File: config.mk
export PLATFORM = ihp-sg13g2
export DESIGN_NAME = gray_count_rx_flat
export DESIGN_NICKNAME = d
export VERILOG_FILES = /design/src/rtl/gray_count_rx_if.sv /design/src/rtl/gray_count_rx.sv /design/src/flat_wrapper.sv
export SDC_FILE = /design/constraint.sdc
export NUM_CORES = 1
export LEC_CHECK = 0
export ABC_AREA = 1
export BUFFER_PORTS_ARGS = -buffer_cell sg13g2_buf_2
export CORE_MARGIN = 18
export CORE_UTILIZATION = 49
export CTS_BUF_LIST = sg13g2_buf_4 sg13g2_buf_8 sg13g2_buf_16
export CTS_CLUSTER_SIZE = 8
export DETAILED_ROUTE_END_ITERATION = 16
export PLACE_DENSITY_LB_ADDON = 0.08
export SYNTH_ARGS = -nofsm -noshare
export SYNTH_HDL_FRONTEND = slang
export SYNTH_SLANG_ARGS = --single-unit
File: constraint.sdc
create_clock -name clk -period 1 [get_ports clk]
set_input_delay 0.2 -clock clk [delete_from_list [all_inputs] [get_ports clk]]
set_output_delay 0.2 -clock clk [all_outputs]
set_load 0.01 [all_outputs]
File: src/rtl/gray_count_rx_if.sv
// Handshake bundle for the Gray-count receiver: the remote count and controls in,
// the decoded count, step strobes and error status out.
interface gray_count_rx_if #(
    parameter int WIDTH = 4
);
    logic [WIDTH-1:0] gray_in;
    logic             en;
    logic             clr_err;
    logic [WIDTH-1:0] bin_out;
    logic             bin_valid;
    logic             up_pulse;
    logic             dn_pulse;
    logic             wrap_pulse;
    logic             step_err;
    logic             fault;
    logic [3:0]       err_cnt;

    modport master (
        output gray_in, en, clr_err,
        input  bin_out, bin_valid, up_pulse, dn_pulse, wrap_pulse, step_err, fault, err_cnt
    );

    modport slave (
        input  gray_in, en, clr_err,
        output bin_out, bin_valid, up_pulse, dn_pulse, wrap_pulse, step_err, fault, err_cnt
    );
endinterface

File: src/rtl/gray_count_rx.sv
// Receives a Gray-coded count from another clock domain, decodes it to binary and
// classifies every sample-to-sample change as hold, +1/-1 step or illegal jump.
module gray_count_rx #(
    parameter int WIDTH       = 4,
    parameter int SYNC_STAGES = 2
) (
    input logic            clk,
    input logic            rst_n,
    gray_count_rx_if.slave bus
);

    typedef enum logic [1:0] {IDLE, ACQUIRE, TRACK, FAULT} state_t;

    state_t                            state;
    logic [SYNC_STAGES-1:0][WIDTH-1:0] sync_q;
    logic [WIDTH-1:0]                  g_s;
    logic [WIDTH-1:0]                  g_p;
    logic [WIDTH-1:0]                  bin_s;
    logic [WIDTH-1:0]                  bin_p;
    logic                              one_bit;
    logic                              multi_bit;
    logic                              is_up;
    logic                              err_event;

    function automatic logic [WIDTH-1:0] gray2bin(input logic [WIDTH-1:0] g);
        logic [WIDTH-1:0] b;
        b[WIDTH-1] = g[WIDTH-1];
        for (int i = WIDTH - 2; i >= 0; i--) b[i] = b[i+1] ^ g[i];
        return b;
    endfunction

    assign g_s       = sync_q[SYNC_STAGES-1];
    assign bin_s     = gray2bin(g_s);
    assign bin_p     = gray2bin(g_p);
    assign one_bit   = ($countones(g_s ^ g_p) == 1);
    assign multi_bit = ($countones(g_s ^ g_p) > 1);
    assign is_up     = (bin_s == bin_p + WIDTH'(1));
    // A jump counts as an error only while the sample stream is being judged.
    assign err_event = bus.en && multi_bit && (state == TRACK || state == FAULT);

    // NOTE: every flop, synchronizer stages included, is cleared by the async reset and
    // updated with non-blocking assignments so all reads below see pre-edge values.
    always_ff @(posedge clk or negedge rst_n) begin
        if (!rst_n) begin
            state          <= IDLE;
            sync_q         <= '0;
            g_p            <= '0;
            bus.bin_out    <= '0;
            bus.bin_valid  <= 1'b0;
            bus.up_pulse   <= 1'b0;
            bus.dn_pulse   <= 1'b0;
            bus.wrap_pulse <= 1'b0;
            bus.step_err   <= 1'b0;
            bus.fault      <= 1'b0;
            bus.err_cnt    <= '0;
        end else begin
            sync_q         <= {sync_q[SYNC_STAGES-2:0], bus.gray_in};
            g_p            <= g_s;
            bus.bin_out    <= bin_s;
            bus.up_pulse   <= 1'b0;
            bus.dn_pulse   <= 1'b0;
            bus.wrap_pulse <= 1'b0;
            bus.step_err   <= 1'b0;

            if (!bus.en) begin
                state         <= IDLE;
                bus.bin_valid <= 1'b0;
                bus.fault     <= 1'b0;
            end else begin
                case (state)
                    IDLE: begin
                        state <= ACQUIRE;
                    end
                    ACQUIRE: begin
                        state         <= TRACK;
                        bus.bin_valid <= 1'b1;
                    end
                    TRACK: begin
                        if (multi_bit) begin
                            state         <= FAULT;
                            bus.bin_valid <= 1'b0;
                            bus.fault     <= 1'b1;
                            bus.step_err  <= 1'b1;
                        end else if (one_bit) begin
                            bus.up_pulse   <= is_up;
                            bus.dn_pulse   <= !is_up;
                            bus.wrap_pulse <= is_up ? (bin_p == '1) : (bin_p == '0);
                        end
                    end
                    FAULT: begin
                        if (bus.clr_err) begin
                            state     <= ACQUIRE;
                            bus.fault <= 1'b0;
                        end else if (multi_bit) begin
                            bus.step_err <= 1'b1;
                        end
                    end
                    default: begin
                        state         <= IDLE;
                        bus.bin_valid <= 1'b0;
                        bus.fault     <= 1'b0;
                    end
                endcase
            end

            // A clear request beats a coincident error event.
            if (bus.clr_err) begin
                bus.err_cnt <= '0;
            end else if (err_event && bus.err_cnt != 4'hF) begin
                bus.err_cnt <= bus.err_cnt + 4'd1;
            end
        end
    end

endmodule

File: src/flat_wrapper.sv
// flat-port wrapper written by rule: the top's interface ports become plain ports
module gray_count_rx_flat 
#(
    parameter int WIDTH       = 4,
    parameter int SYNC_STAGES = 2
)
  (clk, rst_n, bus_gray_in, bus_en, bus_clr_err, bus_bin_out, bus_bin_valid, bus_up_pulse, bus_dn_pulse, bus_wrap_pulse, bus_step_err, bus_fault, bus_err_cnt);
  gray_count_rx_if #(.WIDTH(WIDTH)) bus_i ();
  input logic clk;
  input logic rst_n;
  input wire logic [$bits(bus_i.gray_in)-1:0] bus_gray_in;
  input wire logic [$bits(bus_i.en)-1:0] bus_en;
  input wire logic [$bits(bus_i.clr_err)-1:0] bus_clr_err;
  output wire logic [$bits(bus_i.bin_out)-1:0] bus_bin_out;
  output wire logic [$bits(bus_i.bin_valid)-1:0] bus_bin_valid;
  output wire logic [$bits(bus_i.up_pulse)-1:0] bus_up_pulse;
  output wire logic [$bits(bus_i.dn_pulse)-1:0] bus_dn_pulse;
  output wire logic [$bits(bus_i.wrap_pulse)-1:0] bus_wrap_pulse;
  output wire logic [$bits(bus_i.step_err)-1:0] bus_step_err;
  output wire logic [$bits(bus_i.fault)-1:0] bus_fault;
  output wire logic [$bits(bus_i.err_cnt)-1:0] bus_err_cnt;
  assign bus_i.gray_in = bus_gray_in;
  assign bus_i.en = bus_en;
  assign bus_i.clr_err = bus_clr_err;
  assign bus_bin_out = bus_i.bin_out;
  assign bus_bin_valid = bus_i.bin_valid;
  assign bus_up_pulse = bus_i.up_pulse;
  assign bus_dn_pulse = bus_i.dn_pulse;
  assign bus_wrap_pulse = bus_i.wrap_pulse;
  assign bus_step_err = bus_i.step_err;
  assign bus_fault = bus_i.fault;
  assign bus_err_cnt = bus_i.err_cnt;
  gray_count_rx #(.WIDTH(WIDTH), .SYNC_STAGES(SYNC_STAGES)) u_core (.clk(clk), .rst_n(rst_n), .bus(bus_i));
endmodule
==> results of run 1 <==
-- power groups by stage --
stage	sequential, uW	combinational, uW	clock, uW
detailed placement	1560	259	0
CTS	1550	277	435
global placement	1560	254	0
finish	1550	289	414
floorplan	1570	142	0
global route	1550	317	477
-- area by class of cell --
class	instances	area (sq um)	share of cell area, %
clock inverters	3	16.3	0.593
clock buffers	5	72.6	2.64
repair buffers	51	421	15.3
inverters	17	99.8	3.63
multi-input cells	78	811	29.5
flip-flops and latches	27	1330	48.4
-- per-stage QoR --
step	setup slack (ns)	power, uW	TNS [ns]	util [%]	std cells
after floorplan	0.00413	1710	0	-	123
after global placement	-0.0385	1820	-0.0385	60.0	167
after detailed placement	-0.0633	1820	-0.220	60.0	167
after CTS	-0.0313	2260	-0.145	63.7	179
after global routing	-0.167	2340	-1.53	64.7	181
final	-0.0934	2250	-0.601	64.7	181
-- synth_stat cells --
library cell	number
xnor2_1	10
a21oi_1	8
nor3_1	2
inv_1	15
nor2_2	1
nand2_1	24
o21ai_1	5
inv_2	2
nor2b_1	3
nand3_1	4
xor2_1	4
buf_1	1
a22oi_1	2
nor2_1	6
nor2b_2	3
nand2b_1	1
nand2b_2	1
nand2_2	4
dfrbpq_1	27
-- cells by family (layout without fill, tap and decap cells) --
logic type	Yosys count	in the layout	synth area share, %
AND/OR/NAND/NOR	49	49	19.0
XOR/XNOR	14	14	9.30
AO/OA/AOI/OAI	15	15	6.39
flip-flops	27	27	60.6
buffers and inverters	18	76	4.73
-- worst max-delay path, cell delays in order, from the launching register on --
cell      delay (ns)
dfrbpq_2        0.20
buf_2           0.08
xor2_1          0.14
nand2_2         0.09
nand2_1         0.06
nand2_2         0.07
inv_2           0.05
buf_2           0.08
nand3_1         0.07
a22oi_1         0.09
nor2b_1         0.04
-- per-layer routing --
metal | wire length, microns | vias to the layer above | share of wire, % | global-route usage, %
Metal1 | - | 518 | - | -
Metal2 | 1760 | 359 | 56 | 11.2
Metal3 | 1350 | 12 | 43 | 6.72
Metal4 | 52 | 0 | 1.6 | 0.186
Metal5 | 0 | - | 0 | 0
-- worst paths after layout --
kind / from / to / depth (start not counted)
setup / recovery: u_core.g_s[3]$_DFF_PN0_ / u_core.bus.bin_valid$_DFFE_PN0P_ / 10
hold / removal: bus_gray_in[2] / u_core.sync_q[2]$_DFF_PN0_ / 1
setup reg to reg: u_core.g_s[3]$_DFF_PN0_ / u_core.bus.bin_valid$_DFFE_PN0P_ / 10
hold reg to reg: u_core.sync_q[1]$_DFF_PN0_ / u_core.g_s[1]$_DFF_PN0_ / 0
max in group asynchronous: rst_n / u_core.g_s[3]$_DFF_PN0_ / 2
min in group asynchronous: rst_n / u_core.bus.err_cnt[0]$_DFFE_PN0P_ / 1
-- flip-flops by register name, summed over array words and instances (netlist names) --
register and count:
u_core.bus.err_cnt 4, u_core.bus.bin_valid 1, u_core.bus.wrap_pulse 1, u_core.bus.bin_out 4
u_core.g_p 3, u_core.g_s 4, u_core.state 2, u_core.sync_q 4
u_core.bus.up_pulse 1, u_core.bus.step_err 1, u_core.bus.fault 1, u_core.bus.dn_pulse 1
-- repair_timing --
item / 4_1_cts / 5_1_grt
gates resized for setup: 13 / 7
endpoints found under the setup margin: 10 / 11
setup buffers: 4 / 2
pin swaps: 11 / 4
-- cell usage in the layout, fill, tap and decap left out --
| cell type | instances |
|---|---|
| nor2b_1 | 3 |
| buf_1 | 23 |
| inv_2 | 4 |
| nor2_1 | 6 |
| dfrbpq_2 | 5 |
| buf_2 | 28 |
| a22oi_1 | 2 |
| nor3_2 | 1 |
| a21oi_1 | 5 |
| nand3_1 | 4 |
| nor2_2 | 1 |
| nand2b_1 | 1 |
| xnor2_1 | 10 |
| nand2b_2 | 1 |
| nand2_2 | 12 |
| a21oi_2 | 3 |
| nor2b_2 | 3 |
| buf_4 | 5 |
| xor2_1 | 4 |
| o21ai_1 | 5 |
| nand2_1 | 16 |
| dfrbpq_1 | 22 |
| nor3_1 | 1 |
| inv_1 | 16 |
==> flow_metrics.tcl, run 1 <==
set metrics [dict create \
    outcome "finished, violations left" \
    violations "negative setup slack" \
    fin_crit_ns 1.09 \
    ir_drop_v 0.0154 \
    ant_nets 0 \
    power_switching_uw 395 \
    die-width_microns 103 \
    routedWlPerCell_microns 17.4 \
    postCtsHoldBufs 0 \
    antenna_found_initial 0 \
    cap_violations 0 \
    clk_latency_ns 0.19 \
    max_freq_mhz 915 \
    synth.area.top_cells "dfrbpq_1 61%, nand2_1 8.0%, xnor2_1 6.6%, inv_1 3.7%, a21oi_1 3.3%" \
    first_iter_violations 38 \
    fin_crit_sh_pct 109 \
    cp_max_fo 4 \
    io_buffers 21 \
    power.share.sequential_pct 68.8 \
    startpoint_type "register" \
    setup_viol 9 \
    grt_pass1_wl_microns 5040 \
    power_density_nw_per_um2 817 \
    ios 22 \
    switching_share_pct 17.6 \
    syn_nets 131 \
    gp_congestion 0.474 \
    hpwlAfterDp_microns 2390 \
    fin_nets 188 \
    p_int_uw 1850 \
    worstSetupPathType "reg2reg" \
    cts.sinks 27 \
    finalHoldViolations 0 \
    synth.avg_cell_area_sq_um 17.8 \
    worst_hold_slack_ns 0.0929 \
    vias_per_cell 4.91 \
    drv_slew 0 \
    core_sq_um 4260 \
    grt_max_degree 9 \
    dr.pass1.iters 4 \
    synth_seq_cells 27 \
    synth_top_cell_area_share_pct 60.6 \
    r2r_slack_ns -0.09 \
    wirelength_microns 3150 \
    die_area_sq_um 10600 \
    drv_fanout 0 \
    max-slew-margin-rel_pct 93.3 \
    worst_pin_slew_ns 0.167 \
    cts_buffer_depth 2 \
    finalClockSkew_ns 0.00572 \
    comb_power_share_pct 12.8 \
    yosys_warnings 1 \
    clkPwrFrac_pct 18.4 \
    grt_overflow 0 \
    cts_max_level 2 \
    ctsRootBufferMaster "buf_4" \
    grt_pass1_vias 887 \
    dpl_cell_area_sq_um 2550 \
    cts_tree "done" \
    cp.required_ns 1.08 \
    leakagePower_uw 0.111 \
    stdcell_area_sq_um 2750 \
    setup_ws_ns -0.0934 \
    initial_utilization_pct 51.3 \
    n_fill_cell 213 \
    rsz0062_at_grt "yes" \
    synth_largest_area_cell "dfrbpq_1" \
    holdCritPathClass "in2reg" \
    row_count 17 \
    area_growth_pct 26.0 \
    drc 0 \
    synth_area_sq_um 2180 \
    yosysSeqAreaShare_pct 60.6 \
    dieHeight_microns 103 \
    clk_pin_slew_worst_paths_ns 0.05 \
    grt_usage_pct 4.37 \
    worstPathArrival_ns 1.18 \
    synth_cell_type_count 19 \
    antennaDiodeCount 0 \
    tap_cells 0 \
    cts_made_buffers 5 \
    cp-end-kind "register" \
    vias 889 \
    netlist_instances 123 \
    drive_gt1_share_pct 34.8 \
]
No activity file was read; power rests on OpenSTA's default activity.
==> run 2, diff against run 1 <==
- ABC_AREA: 1 -> 0
- CORE_MARGIN: 18 -> 22
- CORE_UTILIZATION: 49 -> 50
==> run 2 against run 1 <==
The run still ends with negative setup slack unresolved. Sequential power about the same. Die area up 18%. Critical path depth down 3. Critical endpoint is now u_core.bus.up_pulse$_DFF_PN0_. Largest cell class unchanged. Largest power group unchanged.
==> flow_metrics.tcl, run 2 <==
set metrics [dict create \
    outcome "finished, violations left" \
    violations "negative setup slack" \
    final_common_cell "buf_1" \
    yosys_warnings 1 \
    netlist_instances 121 \
    antennaDiodeCount 0 \
    worst_pin_slew_ns 0.228 \
    ios 22 \
    first_iter_violations 60 \
    max-slew-margin-rel_pct 90.9 \
    synth_cell_type_count 26 \
    rsz0062_at_grt "yes" \
    leakagePower_uw 0.0994 \
    cts_tree "done" \
    fin_nets 196 \
    cp-end-kind "register" \
    area_growth_pct 28.3 \
    dieHeight_microns 112 \
    path_cells "xnor2_1, xor2_1, xnor2_1, a221oi_1, nor4_2, buf_1, nor2b_1" \
    syn_nets 129 \
    critPathSlowestCell "dfrbpq_2" \
    grt_max_degree 9 \
    vias 1063 \
    cp_common_cell "xnor2_1" \
    stdcell_area_sq_um 2930 \
    row_count 17 \
    clk_pin_slew_worst_paths_ns 0.05 \
    startpoint_type "register" \
    cts_made_buffers 5 \
    drc 0 \
    synth_seq_cells 27 \
    wirelength_microns 3980 \
    fin_crit_sh_pct 124 \
    yosys.cell_count.top_type "dfrbpq_1" \
    final_cell_mix "33 x buf_1, 30 x buf_2, 21 x dfrbpq_1" \
    worstPathArrival_ns 1.31 \
    cts.sinks 27 \
    synth_largest_area_cell "dfrbpq_1" \
    routedWlPerCell_microns 21.1 \
    finalHoldViolations 0 \
    postCtsHoldBufs 0 \
    yosys.area_share.simple_pct 19.8 \
    antenna_found_initial 0 \
    initial_utilization_pct 52.9 \
    drv_slew 0 \
    drv_fanout 0 \
    worst-path-buf-inv 1 \
    worstSetupPathType "reg2reg" \
    die_area_sq_um 12500 \
    synth_comb_area_leader "simple AND/OR/NAND/NOR gates" \
    cts_max_level 2 \
    holdCritPathClass "in2reg" \
    dr.pass1.iters 4 \
    grt_overflow 0 \
    vias_per_cell 5.62 \
    synth_compound_area_share_pct 9.44 \
    synth_xor_area_share_pct 7.62 \
    path_delay_family "XOR/XNOR gates" \
    synth.avg_cell_area_sq_um 18.9 \
    ctsRootBufferMaster "buf_4" \
    fin_crit_ns 1.24 \
    synth.area.top_cells "dfrbpq_1 58%, xnor2_1 5.7%, a21oi_1 4.4%, nor3_1 2.8%, a221oi_1 2.5%" \
    ant_nets 0 \
    yosysSeqAreaShare_pct 57.9 \
    cap_violations 0 \
    die-width_microns 112 \
    io_buffers 21 \
    power_density_nw_per_um2 769 \
    drive_gt1_share_pct 29.6 \
    gp_congestion 0.486 \
    clk_latency_ns 0.19 \
    setup_ws_ns -0.239 \
    finalClockSkew_ns 0.00641 \
    dpl_cell_area_sq_um 2690 \
    grt_pass1_vias 1060 \
    max_freq_mhz 807 \
    synth_top_cell_area_share_pct 57.9 \
    grt_usage_pct 4.68 \
    hpwlAfterDp_microns 2960 \
    ys_top_cells_by_count "27 x dfrbpq_1, 11 x a21oi_1, 9 x inv_1, 9 x xnor2_1, 8 x nor2_1" \
    synthFlopType "dfrbpq_1" \
    max_stage_delay_ns 0.21 \
    core_sq_um 4320 \
    synth_area_sq_um 2290 \
    synthMuxAreaShare_pct 0.794 \
    stdcell_count 189 \
    post-place-cells 171 \
    tns_ns -1.89 \
    tap_cells 0 \
    cts_buffer_depth 2 \
    setup_viol 11 \
    ir_drop_v 0.0109 \
    grt_pass1_wl_microns 6440 \
    cp.required_ns 1.07 \
    cp_max_fo 3 \
]
==> run 2: changes by cell type in the layout (fill, tap and decap cells not counted), moves of 3 or more <==
cell	change
inv_2	-4
nor3_2	+4
nand2_1	-11
a21oi_1	+4
buf_1	+10
a221oi_1	+4
nand2b_1	+4
inv_1	-4
nand2_2	-11
and4_1	+3
==> run 2: final timing paths <==
| check | startpoint | slack (ns) | endpoint | cells past startpoint |
|---|---|---|---|---|
| worst max-delay path | u_core.g_s[2]$_DFF_PN0_ | -0.24 | u_core.bus.up_pulse$_DFF_PN0_ | 7 |
| worst min-delay path | bus_gray_in[3] | 0.09 | u_core.sync_q[3]$_DFF_PN0_ | 1 |
| worst max register to register | u_core.g_s[2]$_DFF_PN0_ | -0.24 | u_core.bus.up_pulse$_DFF_PN0_ | 7 |
| worst min register to register | u_core.sync_q[1]$_DFF_PN0_ | 0.20 | u_core.g_s[1]$_DFF_PN0_ | 0 |
| max in group asynchronous | rst_n | 0.49 | u_core.bus.step_err$_DFF_PN0_ | 2 |
| min in group asynchronous | rst_n | 0.21 | u_core.bus.err_cnt[1]$_DFFE_PN0P_ | 1 |
==> run 2: kinds of logic (layout without fill, tap and decap cells) <==
logic type             after synthesis  in the layout
AND/OR/NAND/NOR                     47             47
flip-flops                          27             27
buffers and inverters               13             81
AO/OA/AOI/OAI                       21             21
multiplexers                         1              1
XOR/XNOR                            12             12
==> run 2: worst register-to-register path, stage by stage (launching register included) <==
cell and delay [ns]:
dfrbpq_2 0.21, xnor2_1 0.11, xor2_1 0.16, xnor2_1 0.13
a221oi_1 0.13, nor4_2 0.17, buf_1 0.12, nor2b_1 0.09
==> run 2: area by class of cell <==
| cell class | count | area [sq um] |
|---|---|---|
| Inverter | 9 | 49.0 |
| Sequential cell | 27 | 1330 |
| Clock inverter | 3 | 16.3 |
| Clock buffer | 5 | 72.6 |
| Timing Repair Buffer | 64 | 535 |
| Fill cell | 228 | 1390 |
| Multi-Input combinational cell | 81 | 925 |
==> run 2: routing by layer <==
metal,routed length (microns),global-route usage [%],up-vias
Metal1,-,-,573
Metal2,2210,12.2,461
Metal3,1660,7.15,29
Metal4,103,0,0
Metal5,0,0,-
==> run 2: per-stage QoR <==
stage	total power, uW	utilization, %	hold slack [ns]	worst slack [ns]
finish	2260	67.9	0.0890	-0.239
global route	2340	67.9	0.0713	-0.321
CTS	2250	66.5	0.0806	-0.216
detailed placement	1820	62.4	0.185	-0.223
global placement	1810	62.4	0.186	-0.162
floorplan	1700	-	0.184	-0.259
==> run 2: timing repair <==
action,4_1_cts,5_1_grt
setup endpoints to repair,11,13
endpoints found under the hold margin,0,0
resized for setup,6,13
pin swaps,3,14
setup buffers,9,8
==> run 2: report_power, final <==
| part | switching, uW | total, uW | internal, uW |
|---|---|---|---|
| combinational | 162 | 302 | 140 |
| sequential | 20.5 | 1540 | 1520 |
| clock | 221 | 415 | 194 |
| total | 403 | 2260 | 1850 |
==> run 3, diff against run 2 <==
- clock period: 1 -> 1.4 ns (I/O delays scaled with it)
==> run 3 against run 2 <==
The run now ends clean. Non-clock buffer count down 28. Clock-buffer cell count unchanged. Sequential power shrank 29%. Via count fell by 12%. Core utilization fell by 7.3 points. Sequential cell count did not move. Critical path type unchanged. Highest routed layer unchanged.
==> flow_metrics.tcl, run 3 (synthesized netlist as in run 2, its figures left out) <==
set metrics [dict create \
    outcome "completed" \
    cp_common_cell "xnor2_1" \
    fin_crit_ns 1.36 \
    grtUsagemetal4_pct 0 \
    cts.sinks 27 \
    ant_nets 0 \
    cts_max_level 2 \
    first_iter_violations 31 \
    wirelength_microns 3520 \
    grt_pass1_wl_microns 5440 \
    setup_viol 0 \
    power_density_nw_per_um2 591 \
    dpl_cell_area_sq_um 2500 \
    io_buffers 21 \
    drt-metal2-wl_microns 1980 \
    ctsRootBufferMaster "buf_4" \
    worst_pin_slew_ns 0.240 \
    vias 939 \
    post-place-cells 149 \
    cap_violations 0 \
    finalClockSkew_ns 0.00503 \
    max_stage_delay_ns 0.24 \
    ios 22 \
    routedWlPerCell_microns 22.1 \
    postCtsHoldBufs 0 \
    hpwlAfterDp_microns 2660 \
    antennaDiodeCount 0 \
    stdcell_count 159 \
    grtUsagemetal2_pct 10.3 \
    dieHeight_microns 112 \
    dr_wl_metal3_microns 1480 \
    cp_max_fo 6 \
    tns_ns 0 \
    worstSetupPathType "reg2reg" \
    cp.required_ns 1.48 \
    drv_slew 0 \
    holdCritPathClass "in2reg" \
    grt_util_metal3_pct 6.45 \
    final_cell_mix "27 x dfrbpq_1, 22 x buf_2, 14 x buf_1" \
    cts_buffer_depth 2 \
    startpoint_type "register" \
    grt_usage_pct 4.06 \
    drive_gt1_share_pct 18.9 \
    final_common_cell "dfrbpq_1" \
    grt_overflow 0 \
    worstPathArrival_ns 1.43 \
    fin_nets 168 \
    row_count 17 \
    worst-path-buf-inv 0 \
    vias_per_cell 5.91 \
    tap_cells 0 \
    initial_utilization_pct 52.9 \
    drv_fanout 0 \
    cp-end-kind "register" \
    area_growth_pct 14.4 \
    p_total_uw 1550 \
    busiest_layer "Metal2" \
    path_delay_family "XOR/XNOR gates" \
    grt_max_degree 9 \
    stdcell_area_sq_um 2620 \
    antenna_found_initial 0 \
    clk_latency_ns 0.19 \
    cts_made_buffers 5 \
    clk_pin_slew_worst_paths_ns 0.04 \
    die_area_sq_um 12500 \
    path_cells "xnor2_1, xor2_1, xnor2_1, a221oi_1, nor4_2, mux2_1" \
    fin_crit_sh_pct 97.0 \
    core_sq_um 4320 \
    leakagePower_uw 0.118 \
    ir_drop_v 0.0100 \
    die-width_microns 112 \
    grt_pass1_vias 926 \
    cts_tree "done" \
    drc 0 \
    max-slew-margin-rel_pct 90.4 \
    finalHoldViolations 0 \
    wl_metal4_microns 55 \
    critPathSlowestCell "dfrbpq_1" \
    n_fill_cell 234 \
    max_freq_mhz 737 \
    gp_congestion 0.489 \
    dr.pass1.iters 4 \
]
-- run 3: cell types whose count changed in the layout (fill, tap and decap cells not counted), moves of 5 or more --
cell / delta
buf_2: -8
nor3_1: +5
dfrbpq_1: +6
dfrbpq_2: -6
buf_1: -19
nor3_2: -5
-- run 3: what timing repair did --
action | in CTS | in global routing
gates resized for setup | 0 | 1
setup buffers | 0 | 4
setup endpoints to repair | 0 | 3
-- run 3: path summary, 6_finish.rpt --
path	endpoint	slack, ns	depth (start not counted)	startpoint
worst min register to register	u_core.g_s[3]$_DFF_PN0_	0.20	0	u_core.sync_q[3]$_DFF_PN0_
max in group asynchronous	u_core.bus.wrap_pulse$_DFF_PN0_	0.78	2	rst_n
worst max register to register	u_core.bus.wrap_pulse$_DFF_PN0_	0.04	6	u_core.g_p[0]$_DFF_PN0_
worst min-delay path	u_core.sync_q[2]$_DFF_PN0_	0.17	1	bus_gray_in[2]
worst max-delay path	u_core.bus.wrap_pulse$_DFF_PN0_	0.04	6	u_core.g_p[0]$_DFF_PN0_
min in group asynchronous	u_core.state[0]$_DFFE_PN0P_	0.31	1	rst_n
-- run 3: worst reg2reg max path, delay by kind of cell (launching register included) --
family / cells / stage delay (ns)
XOR/XNOR: 3 / 0.50
flip-flops: 1 / 0.24
multiplexers: 1 / 0.20
AND/OR/NAND/NOR: 1 / 0.19
AO/OA/AOI/OAI: 1 / 0.12
-- run 3: through the flow --
step / setup slack [ns] / hold slack, ns / util (%)
final: 0.0424 / 0.175 / 60.6
after global routing: -0.0544 / 0.152 / 60.6
after CTS: 0.0661 / 0.165 / 59.8
after detailed placement: 0.0784 / 0.184 / 58.0
after global placement: 0.134 / 0.185 / 58.0
after floorplan: 0.0989 / 0.184 / -
-- run 3: where the power goes --
part           switching (uW)  internal, uW
logic                    96.3          71.7
clock network             145           134
registers                18.3          1080
-- run 3: area by class of cell --
cell class / count / area [sq um] / share of cell area, %
clock buffers: 5 / 72.6 / 2.77
clock inverters: 1 / 5.44 / 0.208
inverters: 9 / 49.0 / 1.87
multi-input cells: 81 / 865 / 33.1
flip-flops and latches: 27 / 1320 / 50.6
repair buffers: 36 / 301 / 11.5
-- run 3: metal layers --
metal,share of wire [%],vias up
Metal1,-,515
Metal2,56,409
Metal3,42,15
Metal4,1.6,0
Metal5,0,-
